### config.mk
export PLATFORM = ihp-sg13g2
export DESIGN_NAME = rx_link_control
export DESIGN_NICKNAME = d
export VERILOG_FILES = /design/src/rtl/jesd_link_pkg.sv /design/src/rtl/rx_char_detect.sv /design/src/rtl/rx_link_control.sv
export SDC_FILE = /design/constraint.sdc
export NUM_CORES = 1
export LEC_CHECK = 0
export ABC_AREA = 0
export BUFFER_PORTS_ARGS = -buffer_cell sg13g2_buf_2
export CAP_MARGIN = 20
export CORE_MARGIN = 20
export CORE_UTILIZATION = 49
export CTS_BUF_LIST = sg13g2_buf_4 sg13g2_buf_8 sg13g2_buf_16
export DETAILED_ROUTE_END_ITERATION = 10
export HOLD_SLACK_MARGIN = 0.15
export MAX_ROUTING_LAYER = Metal4
export PLACE_DENSITY = 0.89
export SLEW_MARGIN = 5
export SYNTH_ARGS = -nofsm -noshare
export SYNTH_HDL_FRONTEND = slang
export SYNTH_SLANG_ARGS = --single-unit
### constraint.sdc
create_clock -name clk -period 1.37 [get_ports clk]
set_clock_uncertainty 0.2 [all_clocks]
set_input_delay 0.137 -clock clk [delete_from_list [all_inputs] [get_ports clk]]
set_output_delay 0.137 -clock clk [all_outputs]
set_load 0.005 [all_outputs]
### src/rtl/jesd_link_pkg.sv
// Shared JESD204B link-layer definitions: receive FSM state encoding and
// control character codes used by both the RX and TX link controllers.
package jesd_link_pkg;

    typedef enum logic [3:0] {
        RX_CS_INIT  = 4'b0001,
        RX_CS_CHECK = 4'b0010,
        RX_ILA      = 4'b0100,
        RX_DATA     = 4'b1000
    } rx_state_e;

    localparam logic [7:0] K28_5 = 8'hBC;
    localparam logic [7:0] K28_0 = 8'h1C;

endpackage

### src/rtl/rx_char_detect.sv
// Combinational decode of /K/ (K28.5), /R/ (K28.0) and code errors on one
// decoded octet. Characters carrying a code error are never recognised.
module rx_char_detect
    import jesd_link_pkg::*;
(
    input  logic [7:0] i_octet,
    input  logic       i_is_k,
    input  logic       i_code_err,
    input  logic       i_octet_valid,
    output logic       o_kchar,
    output logic       o_rchar,
    output logic       o_err
);

    logic ctrl_ok;

    assign ctrl_ok = i_octet_valid & i_is_k & ~i_code_err;
    assign o_kchar = ctrl_ok & (i_octet == K28_5);
    assign o_rchar = ctrl_ok & (i_octet == K28_0);
    assign o_err   = i_octet_valid & i_code_err;

endmodule

### src/rtl/rx_link_control.sv
// JESD204B receive link-layer controller for one lane: CGS with SYNC~,
// ILA timing against LMFC, user-data qualification and error-driven resync.
module rx_link_control
    import jesd_link_pkg::*;
#(
    parameter int K_DET_COUNT     = 4,
    parameter int SYNC_MIN_FRAMES = 5,
    parameter int ERR_THRESH      = 3
) (
    input  logic       clk,
    input  logic       rst_n,
    input  logic       frame_clk,
    input  logic       lmfc_clk,
    input  logic [7:0] i_octet,
    input  logic       i_is_k,
    input  logic       i_code_err,
    input  logic       i_octet_valid,
    input  logic       i_sync_request,
    input  logic [7:0] i_ila_multiframe_length,
    output logic       o_sync_n,
    output logic [3:0] o_rx_state,
    output logic       o_ila_valid,
    output logic       o_data_valid,
    output logic [7:0] o_data,
    output logic [7:0] o_err_total
);

    localparam logic [3:0] K_MAX   = 4'(K_DET_COUNT);
    localparam logic [3:0] F_MIN   = 4'(SYNC_MIN_FRAMES);
    localparam logic [1:0] EC_TRIP = 2'(ERR_THRESH - 1);

    rx_state_e  state_q, state_d;
    logic [3:0] k_cnt_q, k_cnt_d;
    logic [3:0] sync_fcnt_q, sync_fcnt_d;
    logic [8:0] mf_cnt_q, mf_cnt_d;
    logic [1:0] ec_q, ec_d;
    logic       sync_n_q, ila_valid_q, data_valid_q;
    logic [7:0] data_q, err_total_q;

    logic kchar, rchar, err, good, resync;

    rx_char_detect u_char_detect (
        .i_octet       (i_octet),
        .i_is_k        (i_is_k),
        .i_code_err    (i_code_err),
        .i_octet_valid (i_octet_valid),
        .o_kchar       (kchar),
        .o_rchar       (rchar),
        .o_err         (err)
    );

    assign good   = i_octet_valid & ~i_code_err;
    assign resync = i_sync_request | (err & (ec_q == EC_TRIP));

    always_comb begin
        state_d     = state_q;
        k_cnt_d     = k_cnt_q;
        sync_fcnt_d = sync_fcnt_q;
        mf_cnt_d    = mf_cnt_q;
        ec_d        = ec_q;

        if (err && ec_q != 2'd3) begin
            ec_d = ec_q + 2'd1;
        end else if (good) begin
            ec_d = 2'd0;
        end

        case (state_q)
            RX_CS_INIT: begin
                if (kchar) begin
                    if (k_cnt_q < K_MAX) k_cnt_d = k_cnt_q + 4'd1;
                end else if (i_octet_valid) begin
                    k_cnt_d = 4'd0;
                end
                if (frame_clk && sync_fcnt_q != 4'hF) sync_fcnt_d = sync_fcnt_q + 4'd1;
                if (k_cnt_q >= K_MAX && sync_fcnt_q >= F_MIN && !i_sync_request)
                    state_d = RX_CS_CHECK;
            end
            RX_CS_CHECK: begin
                if (resync)     state_d = RX_CS_INIT;
                else if (rchar) state_d = RX_ILA;
            end
            RX_ILA: begin
                if (lmfc_clk) mf_cnt_d = mf_cnt_q + 9'd1;
                if (resync)
                    state_d = RX_CS_INIT;
                else if (lmfc_clk && mf_cnt_q == {1'b0, i_ila_multiframe_length})
                    state_d = RX_DATA;
            end
            RX_DATA: begin
                if (resync) state_d = RX_CS_INIT;
            end
            default: state_d = RX_CS_INIT;
        endcase

        // Entry actions override the per-state counter updates above.
        if (state_d != state_q) begin
            if (state_d == RX_CS_INIT) begin
                k_cnt_d     = 4'd0;
                sync_fcnt_d = 4'd0;
                ec_d        = 2'd0;
            end
            if (state_d == RX_ILA) mf_cnt_d = 9'd0;
        end
    end

    always_ff @(posedge clk or negedge rst_n) begin
        if (!rst_n) begin
            state_q      <= RX_CS_INIT;
            k_cnt_q      <= 4'd0;
            sync_fcnt_q  <= 4'd0;
            mf_cnt_q     <= 9'd0;
            ec_q         <= 2'd0;
            sync_n_q     <= 1'b0;
            ila_valid_q  <= 1'b0;
            data_valid_q <= 1'b0;
            data_q       <= 8'd0;
            err_total_q  <= 8'd0;
        end else begin
            state_q      <= state_d;
            k_cnt_q      <= k_cnt_d;
            sync_fcnt_q  <= sync_fcnt_d;
            mf_cnt_q     <= mf_cnt_d;
            ec_q         <= ec_d;
            // Qualifiers follow the next state so they line up with o_rx_state.
            sync_n_q     <= (state_d != RX_CS_INIT);
            ila_valid_q  <= (state_d == RX_ILA) & good;
            data_valid_q <= (state_d == RX_DATA) & good;
            if (i_octet_valid) data_q <= i_octet;
            if (err && err_total_q != 8'hFF) err_total_q <= err_total_q + 8'd1;
        end
    end

    assign o_sync_n     = sync_n_q;
    assign o_rx_state   = state_q;
    assign o_ila_valid  = ila_valid_q;
    assign o_data_valid = data_valid_q;
    assign o_data       = data_q;
    assign o_err_total  = err_total_q;

endmodule

==> out/metrics.csv, run 1 <==
metric,value,unit
Metal4 routed WL,836,um
max cap viols,0,
Worst Hold Depth,5,
CP endpoint kind,register,
DRT iter0 DRCs,211,
core area,7260,um2
clk sink count,42,
CTS tree,built,
vias in the first global route,2095,
global-route wire length before repair,13900,um
Reg2Reg Capture Point,ec_q[0]$_DFF_PN0_,
Synth area leaders,"dfrbpq_1 (54%), xor2_1 (5.4%), mux2_1 (4.3%), xnor2_1 (3.4%), a21oi_1 (3.1%)",
grt ovf,0,
Total GRT Usage,10.8,%
VDD IR-drop max,5.83,mV
n_diodes,0,
R2R setup slack,-210,ps
Worst-Skew Late Latency,230,ps
share of post-route cells with drive strength above 1,26.6,%
period utilization,115,%
max-fanout violation count,0,
critical-path maximum fanout,7,
WS Path Type,register to register,
hold buffer count at CTS,32,
"delay-heaviest family, CP",simple AND/OR/NAND/NOR gates,
Cell variety after synth,31,
Initial Util,52.2,%
Leak,162,nW
net count after synthesis,229,
Ys Warns,1,
"Critical Path, Cell by Cell",xor2_1 > nor4_2 > nand4_1 > buf_2 > a21oi_2 > or4_1 > buf_8 > a22oi_1,
"area leader, netlist",dfrbpq_1,
crit path DAT,1480,ps
final net count,374,
DR pass1 iterations,4,
CTS HTree Levels,3,
"Slew Viols, Final",0,
site row count,22,
Die X,128,um
Hold Path Sink,o_rx_state[0]$_DFF_PN1_,
unrepaired setup endpoints after global routing,true,
Final setup viols,19,
Setup WS pre-CTS,-96.6,ps
count of port buffers added during placement,46,
Max clock buf depth,2,
Least-Margin Pin Slew,226,ps
Fmax,0.635,GHz
Startpoint Class,register,
DRT antenna net count,0,
setup ws final,-205,ps
I/O pins,47,
Final min period,1580,ps
via count,2141,
die area,16400,um2
Post-Synthesis Cells,205,
TAP cells,0,
Final GP Congestion,0.692,
die span in y,128,um
Root Buffer,buf_4,
HP Start,i_sync_request,
area delta synth->final,43.0,%
DPL Wire Length,5650,um
Util after Layout,74.6,%
WP buf/inv,2,
CTS buffer count,9,
Power Density,515,nW/um2
Avg Inst Size Synth,18.5,um2
failing checks,setup timing,
final hold slack,93.8,ps
Tot Pwr,2.79,mW
Metal2 WL,5100,um
drt via density,6.05,
"Top FF cell, synth",dfrbpq_1,
largest net degree at the start of global routing,9,
routed wire length,9590,um
Avg WL per Cell,27.1,um
critical path's largest stage delay,190,ps
register bit total from synthesis,42,
post-synthesis sequential area ratio,54.3,%
drc violations,0,
slowest CP cell,dfrbpq_2,
top cell type's share of synthesized area,54.3,%
R2R cell count,8,
Post-Syn Area,3790,um2
wire length on Metal3,3660,um
origin of the critical flop-to-flop path,mf_cnt_q[7]$_DFF_PN0_,
status,finished with violations,
Final Hold Violating Endpoints,0,
Worst-path clk slew,50,ps
initial antenna violation count,0,
Hold WC Path Type,input pin to register,
Worst slew margin,91.0,%
Worst Path Required,1270,ps
==> flip-flops by register name, indices dropped and copies added, names as in the netlist <==
name          flops
ec_q              2
k_cnt_q           4
mf_cnt_q          9
o_data            8
o_data_valid      1
o_err_total       8
o_ila_valid       1
o_rx_state        4
o_sync_n          1
sync_fcnt_q       4
==> through the flow <==
stage / cell area [um2] / instances / TNS, ps
after floorplan: 3790 / 205 / 0
after global placement: 4520 / 290 / -339
after detailed placement: 4520 / 290 / -786
after CTS: 5330 / 346 / -21.6
after global routing: 5420 / 354 / -3210
final: 5420 / 354 / -2260
==> worst max path at each step <==
stage | startpoint | to | cells past startpoint
4_1_cts | ec_q[1]$_DFF_PN0_ | k_cnt_q[2]$_DFF_PN0_ | 8
3_3_place_gp | i_octet[0] | k_cnt_q[2]$_DFF_PN0_ | 8
5_1_grt | mf_cnt_q[7]$_DFF_PN0_ | ec_q[0]$_DFF_PN0_ | 8
3_5_place_dp | i_octet[0] | sync_fcnt_q[3]$_DFF_PN0_ | 8
6_report | mf_cnt_q[7]$_DFF_PN0_ | ec_q[0]$_DFF_PN0_ | 8
2_1_floorplan | o_rx_state[2]$_DFF_PN0_ | mf_cnt_q[7]$_DFF_PN0_ | 6
==> synth_stat cells (all sizes together) (3+ instances only) <==
library cell,n
a21oi,14
a221oi,3
a22oi,4
and2,11
and3,3
buf,4
dfrbpq,42
inv,12
mux2,9
nand2,16
nand2b,4
nand3,6
nand4,7
nor2,16
nor2b,7
nor3,3
nor4,5
o21ai,8
xnor2,9
xor2,14
==> power by group <==
group / switching (mW) / total [mW] / internal (mW)
Combinational: 0.164 / 0.422 / 0.258
Clock: 0.292 / 0.547 / 0.255
Sequential: 0.0477 / 1.82 / 1.77
==> logic make-up after synthesis <==
group | synth area share (%)
multiplexers | 4.31
XOR/XNOR | 8.81
AO/OA/AOI/OAI | 8.37
flip-flops | 54.3
AND/OR/NAND/NOR | 21.4
buffers and inverters | 2.78
==> worst min-delay path, delay by kind of cell <==
family                 cells  cell delay, ps
buffers and inverters      3             220
AOI/OAI and AO/OA          1              90
and+or+nand+nor            1              50
==> cell usage in the layout (no fill, tap or decap), types with 4 or more instances in the layout <==
cell           Yosys  routed
dfrbpq_2           0       5
buf_2              2      56
mux2_1             9       9
xor2_1            14      14
nand3_1            6       6
buf_4              1       9
o21ai_1            8       8
dfrbpq_1          42      37
nor2b_1            5       4
nor2_1            14      13
and2_1            11      11
a21oi_1           13       8
buf_1              1      48
nand2b_1           4       4
nand2_1           16      13
a22oi_1            4       4
nor4_2             3       4
xnor2_1            9       9
dlygate4sd3_1      0      31
a21oi_2            1       6
nand4_1            7       7
inv_1             12      18
==> layer usage <==
metal	track usage, %	part of all wire, %	up-vias
Metal1	-	-	1038
Metal5	-	0	-
Metal3	10.6	38	142
Metal4	0.321	8.7	0
Metal2	21.5	53	961
==> timing repair <==
item,in CTS,in global routing
setup endpoints to repair,14,25
pin swaps,9,10
gates cloned,0,0
setup buffers,9,11
endpoints found under the hold margin,49,6
resized for setup,11,11
==> final cells by class <==
class                           count  area [um2]
Timing Repair Buffer              138        1430
Clock inverter                      6        32.7
Multi-Input combinational cell    147        1690
Clock buffer                        9         131
Inverter                           12        65.3
Fill cell                         294        1850
Sequential cell                    42        2070
(Power assumes the default switching activity.)
==> run 2: changes to the inputs <==
CTS_CLUSTER_SIZE = 5   (was default)
PLACE_DENSITY = 0.77   (was 0.89)
==> out/metrics.csv, run 2 (synthesized netlist as in run 1, its figures left out) <==
metric,value,unit,change
design area,5400,um2,-0.37%
Die X,128,um,unchanged
CTS buffer count,9,,unchanged
die span in y,128,um,unchanged
Reg2Reg Capture Point,k_cnt_q[2]$_DFF_PN0_,,
area delta synth->final,42.5,%,
"commonest non-fill, non-tap cells in the layout","buf_2 (58), buf_1 (54), dfrbpq_1 (36), dlygate4sd3_1 (28), inv_1 (18)",,
register area,2070,um2,about the same
status,finished with violations,,
HP Start,i_sync_request,,
worst setup path startpoint,ec_q[1]$_DFF_PN0_,,
share of post-route cells with drive strength above 1,26.0,%,-0.58 points
Worst slew margin,91.0,%,about the same
Hold Path Sink,o_rx_state[1]$_DFF_PN0_,,
final hold slack,24.4,ps,-69.3 ps
Final GP Congestion,0.635,,-8.3%
CP endpoint kind,register,,
Reg with most FFs,mf_cnt_q,,
Startpoint Class,register,,
R2R setup slack,-110,ps,+90 ps
hold buffer count at CTS,28,,-13%
fin cells,358,,+1.1%
Int Power,2.27,mW,-0.64%
Power Density,509,nW/um2,-1.1%
CTS tree,built,,
vias in the first global route,2035,,-2.9%
failing checks,setup timing,,
DP Area,4590,um2,+1.6%
placed instance count,301,,+3.8%
Comb power frac,14.4,%,-0.7 points
n_diodes,0,,unchanged
setup_tns,-823,ps,+1440 ps
initial antenna violation count,0,,unchanged
Multi-input gate area,1680,um2,-0.64%
Avg WL per Cell,22.6,um,-16%
routed wire length,8110,um,-16%
VDD IR-drop max,5.74,mV,-1.6%
switching power,0.478,mW,-5.3%
R2R cell count,7,,-1
Total GRT Usage,9.84,%,-0.95 points
DRT iter0 DRCs,78,,-63%
global-route wire length before repair,12700,um,-8.7%
Worst-Skew Late Latency,230,ps,about the same
max cap viols,0,,unchanged
crit path DAT,1360,ps,-120 ps
Largest register FFs,9,,unchanged
Final Hold Violating Endpoints,0,,unchanged
"Slew Viols, Final",0,,unchanged
Least-Margin Pin Slew,226,ps,-0.0339 ps
Sw Ratio,17.4,%,-0.70 points
via count,1965,,-8.2%
Worst Hold Depth,4,,-1
DPL Wire Length,5690,um,+0.67%
Util after Layout,74.3,%,-0.27 points
origin of the critical flop-to-flop path,ec_q[1]$_DFF_PN0_,,
I/O pins,47,,unchanged
Root Buffer,buf_4,,
sequential share of power,66.0,%,+0.7 points
CTS HTree Levels,3,,unchanged
# fillers,309,,+5.1%
Hold WC Path Type,input pin to register,,
drc violations,0,,unchanged
Leak,161,nW,-0.55%
DRT antenna net count,0,,unchanged
Worst Path Required,1250,ps,-20 ps
Fmax,0.675,GHz,+6.3%
grt ovf,0,,unchanged
"most common cell after layout, fill and taps aside",buf_2,,
clock power share,19.7,%,about the same
setup ws final,-112,ps,+93.4 ps
clk sink count,42,,unchanged
max-fanout violation count,0,,unchanged
period utilization,108,%,-6.8 points
Initial Util,52.2,%,unchanged
final net count,378,,+1.1%
drt via density,5.49,,-9.2%
DR pass1 iterations,4,,unchanged
critical-path maximum fanout,5,,-2
unrepaired setup endpoints after global routing,true,,
count of port buffers added during placement,46,,unchanged
WS Path Type,register to register,,
die area,16400,um2,unchanged
Max clock buf depth,2,,unchanged
Worst-path clk slew,50,ps,about the same
core area,7260,um2,unchanged
TAP cells,0,,unchanged
Final min period,1480,ps,-93.4 ps
site row count,22,,unchanged
Final setup viols,12,,-7
largest net degree at the start of global routing,9,,unchanged
## run 2: stage by stage
| stage | worst slack [ps] | total power, mW |
|---|---|---|
| floorplan | 4.96 | 1.94 |
| global placement | -77.1 | 2.12 |
| detailed placement | -119 | 2.13 |
| CTS | -63.0 | 2.76 |
| global route | -166 | 2.86 |
| finish | -112 | 2.75 |
## run 2: worst max-delay path, stage by stage (launching register included)
cell and delay [ps]:
dfrbpq_1 180, nor2b_1 80, a21oi_2 80, and4_1 170, a21oi_1 80, or4_1 310, buf_8 120, a22oi_1 110
## run 2: cell type report
class / count / share of cell area [%]
Clock inverter: 6 / 0.605
Sequential cell: 42 / 38.3
Inverter: 12 / 1.21
Timing Repair Buffer: 142 / 26.3
Multi-Input combinational cell: 147 / 31.1
Clock buffer: 9 / 2.42
## run 2: routing by layer
layer   up-vias  part of all wire [%]  wire [um]  global-route usage, %
Metal3       44                    39       3160                   9.98
Metal2      880                    58       4720                   19.5
Metal5        -                     0          0                      -
Metal1     1041                     -          -                      -
Metal4        0                   2.8        225                      0
## run 2: worst max path at each step
stage,end,cells after the start
after floorplan,mf_cnt_q[7]$_DFF_PN0_,6
after global placement,sync_fcnt_q[0]$_DFF_PN0_,8
after detailed placement,ec_q[0]$_DFF_PN0_,8
after CTS,k_cnt_q[1]$_DFF_PN0_,8
after global routing,k_cnt_q[2]$_DFF_PN0_,8
final,k_cnt_q[2]$_DFF_PN0_,7
## run 2: repair_timing
item                                    CTS  global route
endpoints found under the setup margin   13            25
gates resized for setup                   5            13
cloned                                    0             0
endpoints found under the hold margin    49             8
pin swaps                                 8            13
setup buffers                            11             6
## run 2: power by group through the flow
stage	clock network, mW	logic, mW	registers, mW
floorplan	0	0.0906	1.85
global placement	0	0.287	1.83
detailed placement	0	0.291	1.84
CTS	0.551	0.393	1.81
global route	0.610	0.432	1.82
finish	0.541	0.395	1.81
==> run 3: changes to the inputs <==
ABC_AREA = 1   (was 0)
BUFFER_PORTS_ARGS = -buffer_cell sg13g2_buf_4   (was -buffer_cell sg13g2_buf_2)
==> out/metrics.csv, run 3 <==
metric,value,unit,change
count of port buffers added during placement,46,,unchanged
initial antenna violation count,0,,unchanged
die area,16400,um2,+0.36%
Die X,128,um,+0.18%
Startpoint Class,input pin,,
VDD IR-drop max,4.60,mV,-20%
post-synthesis sequential area ratio,54.0,%,-0.29 points
Worst-path clk slew,50,ps,about the same
WS Path Type,input pin to register,,
"Slew Viols, Final",0,,unchanged
Synth area leaders,"dfrbpq_1 (54%), nand2_1 (6.5%), a21oi_1 (5.0%), nor2_1 (4.4%), inv_1 (3.9%)",,
Leak,148,nW,-8.0%
Int Power,2.53,mW,+11%
Tot Pwr,3.14,mW,+14%
grt ovf,0,,unchanged
"commonest non-fill, non-tap cells in the layout","buf_4 (57), buf_1 (52), dfrbpq_1 (36), inv_1 (29), dlygate4sd3_1 (29)",,
Final GP Congestion,0.626,,-1.4%
Commonest cells post-synth,"dfrbpq_1 (42), nand2_1 (34), inv_1 (27), nor2_1 (23), a21oi_1 (21)",,
Power Density,553,nW/um2,+8.7%
global-route wire length before repair,13900,um,+9.5%
Hold WC Path Type,input pin to register,,
critical path's largest stage delay,400,ps,+90 ps
Setup WS pre-CTS,-87.2,ps,+32.1 ps
Sw Ratio,19.4,%,+2.0 points
# fillers,312,,+0.97%
HP Start,i_ila_multiframe_length[0],,
Max clock buf depth,2,,unchanged
"area leader, netlist",dfrbpq_1,,
vias in the first global route,2140,,+5.2%
DRT iter0 DRCs,125,,+60%
Fmax,0.697,GHz,+3.3%
I/O pins,47,,unchanged
CP endpoint kind,register,,
CTS tree,built,,
crit path DAT,1340,ps,-20 ps
critical-path maximum fanout,8,,+3
unrepaired setup endpoints after global routing,true,,
Final Hold Violating Endpoints,0,,unchanged
Total GRT Usage,10.7,%,+0.87 points
DR pass1 iterations,6,,+2
Initial Util,52.2,%,about the same
placed instance count,319,,+6.0%
Root Buffer,buf_4,,
Final min period,1440,ps,-46.8 ps
final net count,402,,+6.3%
fin cells,382,,+6.7%
drc violations,0,,unchanged
drt via density,5.50,,+0.20%
via count,2101,,+6.9%
Worst-Skew Late Latency,230,ps,about the same
share of post-route cells with drive strength above 1,27.7,%,+1.8 points
"Critical Path, Cell by Cell",buf_4 > dlygate4sd3_1 > a21oi_2 > buf_1 > nand2b_1 > nand2_2 > nand3_1 > a21oi_1 > o21ai_1 > buf_4 > a21oi_1,,
Worst Path Required,1280,ps,+30 ps
worst setup path startpoint,i_sync_request,,
Avg Inst Size Synth,16.1,um2,-13%
setup ws final,-65.0,ps,+46.8 ps
Least-Margin Pin Slew,265,ps,+39.3 ps
Cell variety after synth,30,,-3.2%
"most common cell after layout, fill and taps aside",buf_4,,
Comb power frac,20.6,%,+6.2 points
"Top FF cell, synth",dfrbpq_1,,
largest net degree at the start of global routing,9,,unchanged
core area,7300,um2,+0.55%
die span in y,128,um,+0.18%
period utilization,105,%,-3.4 points
Final setup viols,13,,+1
max-fanout violation count,0,,unchanged
n_diodes,0,,unchanged
CTS buffer count,9,,unchanged
register bit total from synthesis,42,,unchanged
top cell type's share of synthesized area,54.0,%,-0.29 points
max cap viols,0,,unchanged
routed wire length,8990,um,+11%
status,finished with violations,,
failing checks,setup timing,,
DPL Wire Length,5980,um,+5.1%
area delta synth->final,48.9,%,
Reg with most FFs,mf_cnt_q,,
site row count,22,,unchanged
Post-Synthesis Cells,236,,+15%
origin of the critical flop-to-flop path,o_err_total[2]$_DFFE_PN0P_,,
slowest CP cell,dlygate4sd3_1,,
Worst slew margin,89.4,%,-1.6 points
switching power,0.608,mW,+27%
top-count cell post-synth,dfrbpq_1,,
setup_tns,-518,ps,+306 ps
TAP cells,0,,unchanged
Ys Warns,1,,unchanged
net count after synthesis,260,,+14%
CTS HTree Levels,3,,unchanged
Avg WL per Cell,23.5,um,+4.0%
Post-Syn Area,3810,um2,+0.53%
clock power share,17.4,%,-2.3 points
clk sink count,42,,unchanged
sequential share of power,62.0,%,-4.0 points
final hold slack,32.4,ps,+7.98 ps
Largest register FFs,9,,unchanged
DRT antenna net count,0,,unchanged
## run 3: changes by cell type in the layout (fill, tap and decap cells not counted), sizes merged, moves of 8 or more
cell,before,now
and2,11,2
buf,123,113
inv,18,35
nand2,16,36
nor2,16,25
nor3,3,11
xor2,14,5
## run 3: layer usage
metal | track usage, % | vias up | wire length, um
Metal1 | - | 1104 | -
Metal2 | 19.8 | 955 | 4720
Metal3 | 12.0 | 42 | 3980
Metal4 | 0 | 0 | 289
Metal5 | - | - | 0
## run 3: final cells by class
cell class                      count  area (um2)  area share [%]
Timing Repair Buffer              133        1580            27.9
Clock inverter                      6        32.7           0.576
Inverter                           29         172            3.04
Multi-Input combinational cell    163        1690            29.7
Clock buffer                        9         131            2.30
Sequential cell                    42        2070            36.5
## run 3: worst paths after layout
path / endpoint / slack [ps] / cells after the start
max: k_cnt_q[0]$_DFF_PN0_ / -70 / 11
max reg2reg: o_err_total[6]$_DFFE_PN0P_ / -30 / 9
max in group asynchronous: mf_cnt_q[7]$_DFF_PN0_ / 360 / 3
min reg2reg: mf_cnt_q[1]$_DFF_PN0_ / 140 / 2
min: o_rx_state[3]$_DFF_PN0_ / 30 / 5
min in group asynchronous: sync_fcnt_q[2]$_DFF_PN0_ / 270 / 2
## run 3: critical path: cells and delay by family
family                 cells  cell delay, ps
AOI/OAI and AO/OA          4             340
buffers and inverters      4             680
and+or+nand+nor            3             200
## run 3: repair_timing
item	CTS	global route
setup buffers	7	12
endpoints found under the hold margin	54	12
hold buffers	27	2
pin swaps	5	13
resized for setup	10	28
endpoints found under the setup margin	13	22
## run 3: power groups by stage
| stage | logic (mW) | clock network, mW | registers, mW |
|---|---|---|---|
| final | 0.647 | 0.545 | 1.95 |
| after global routing | 0.695 | 0.614 | 1.96 |
| after CTS | 0.594 | 0.554 | 1.94 |
| after detailed placement | 0.456 | 0 | 1.97 |
| after global placement | 0.446 | 0 | 1.96 |
| after floorplan | 0.186 | 0 | 1.97 |
## run 3: cell families after synthesis
group                     count (synthesis)  synth area share, %
muxes                                     7                 3.33
DFF                                      42                 54.0
xor gates and xnor gates                 12                 4.57
AOI/OAI and AO/OA                        35                 8.71
and+or+nand+nor                         109                 24.6
buffers and inverters                    31                 4.76
## run 3: per-stage QoR
step | util (%) | area [um2]
6_report | 77.7 | 5670
5_1_grt | 77.7 | 5670
4_1_cts | 74.5 | 5440
3_5_place_dp | 65.1 | 4760
3_3_place_gp | 65.1 | 4760
2_1_floorplan | - | 3810
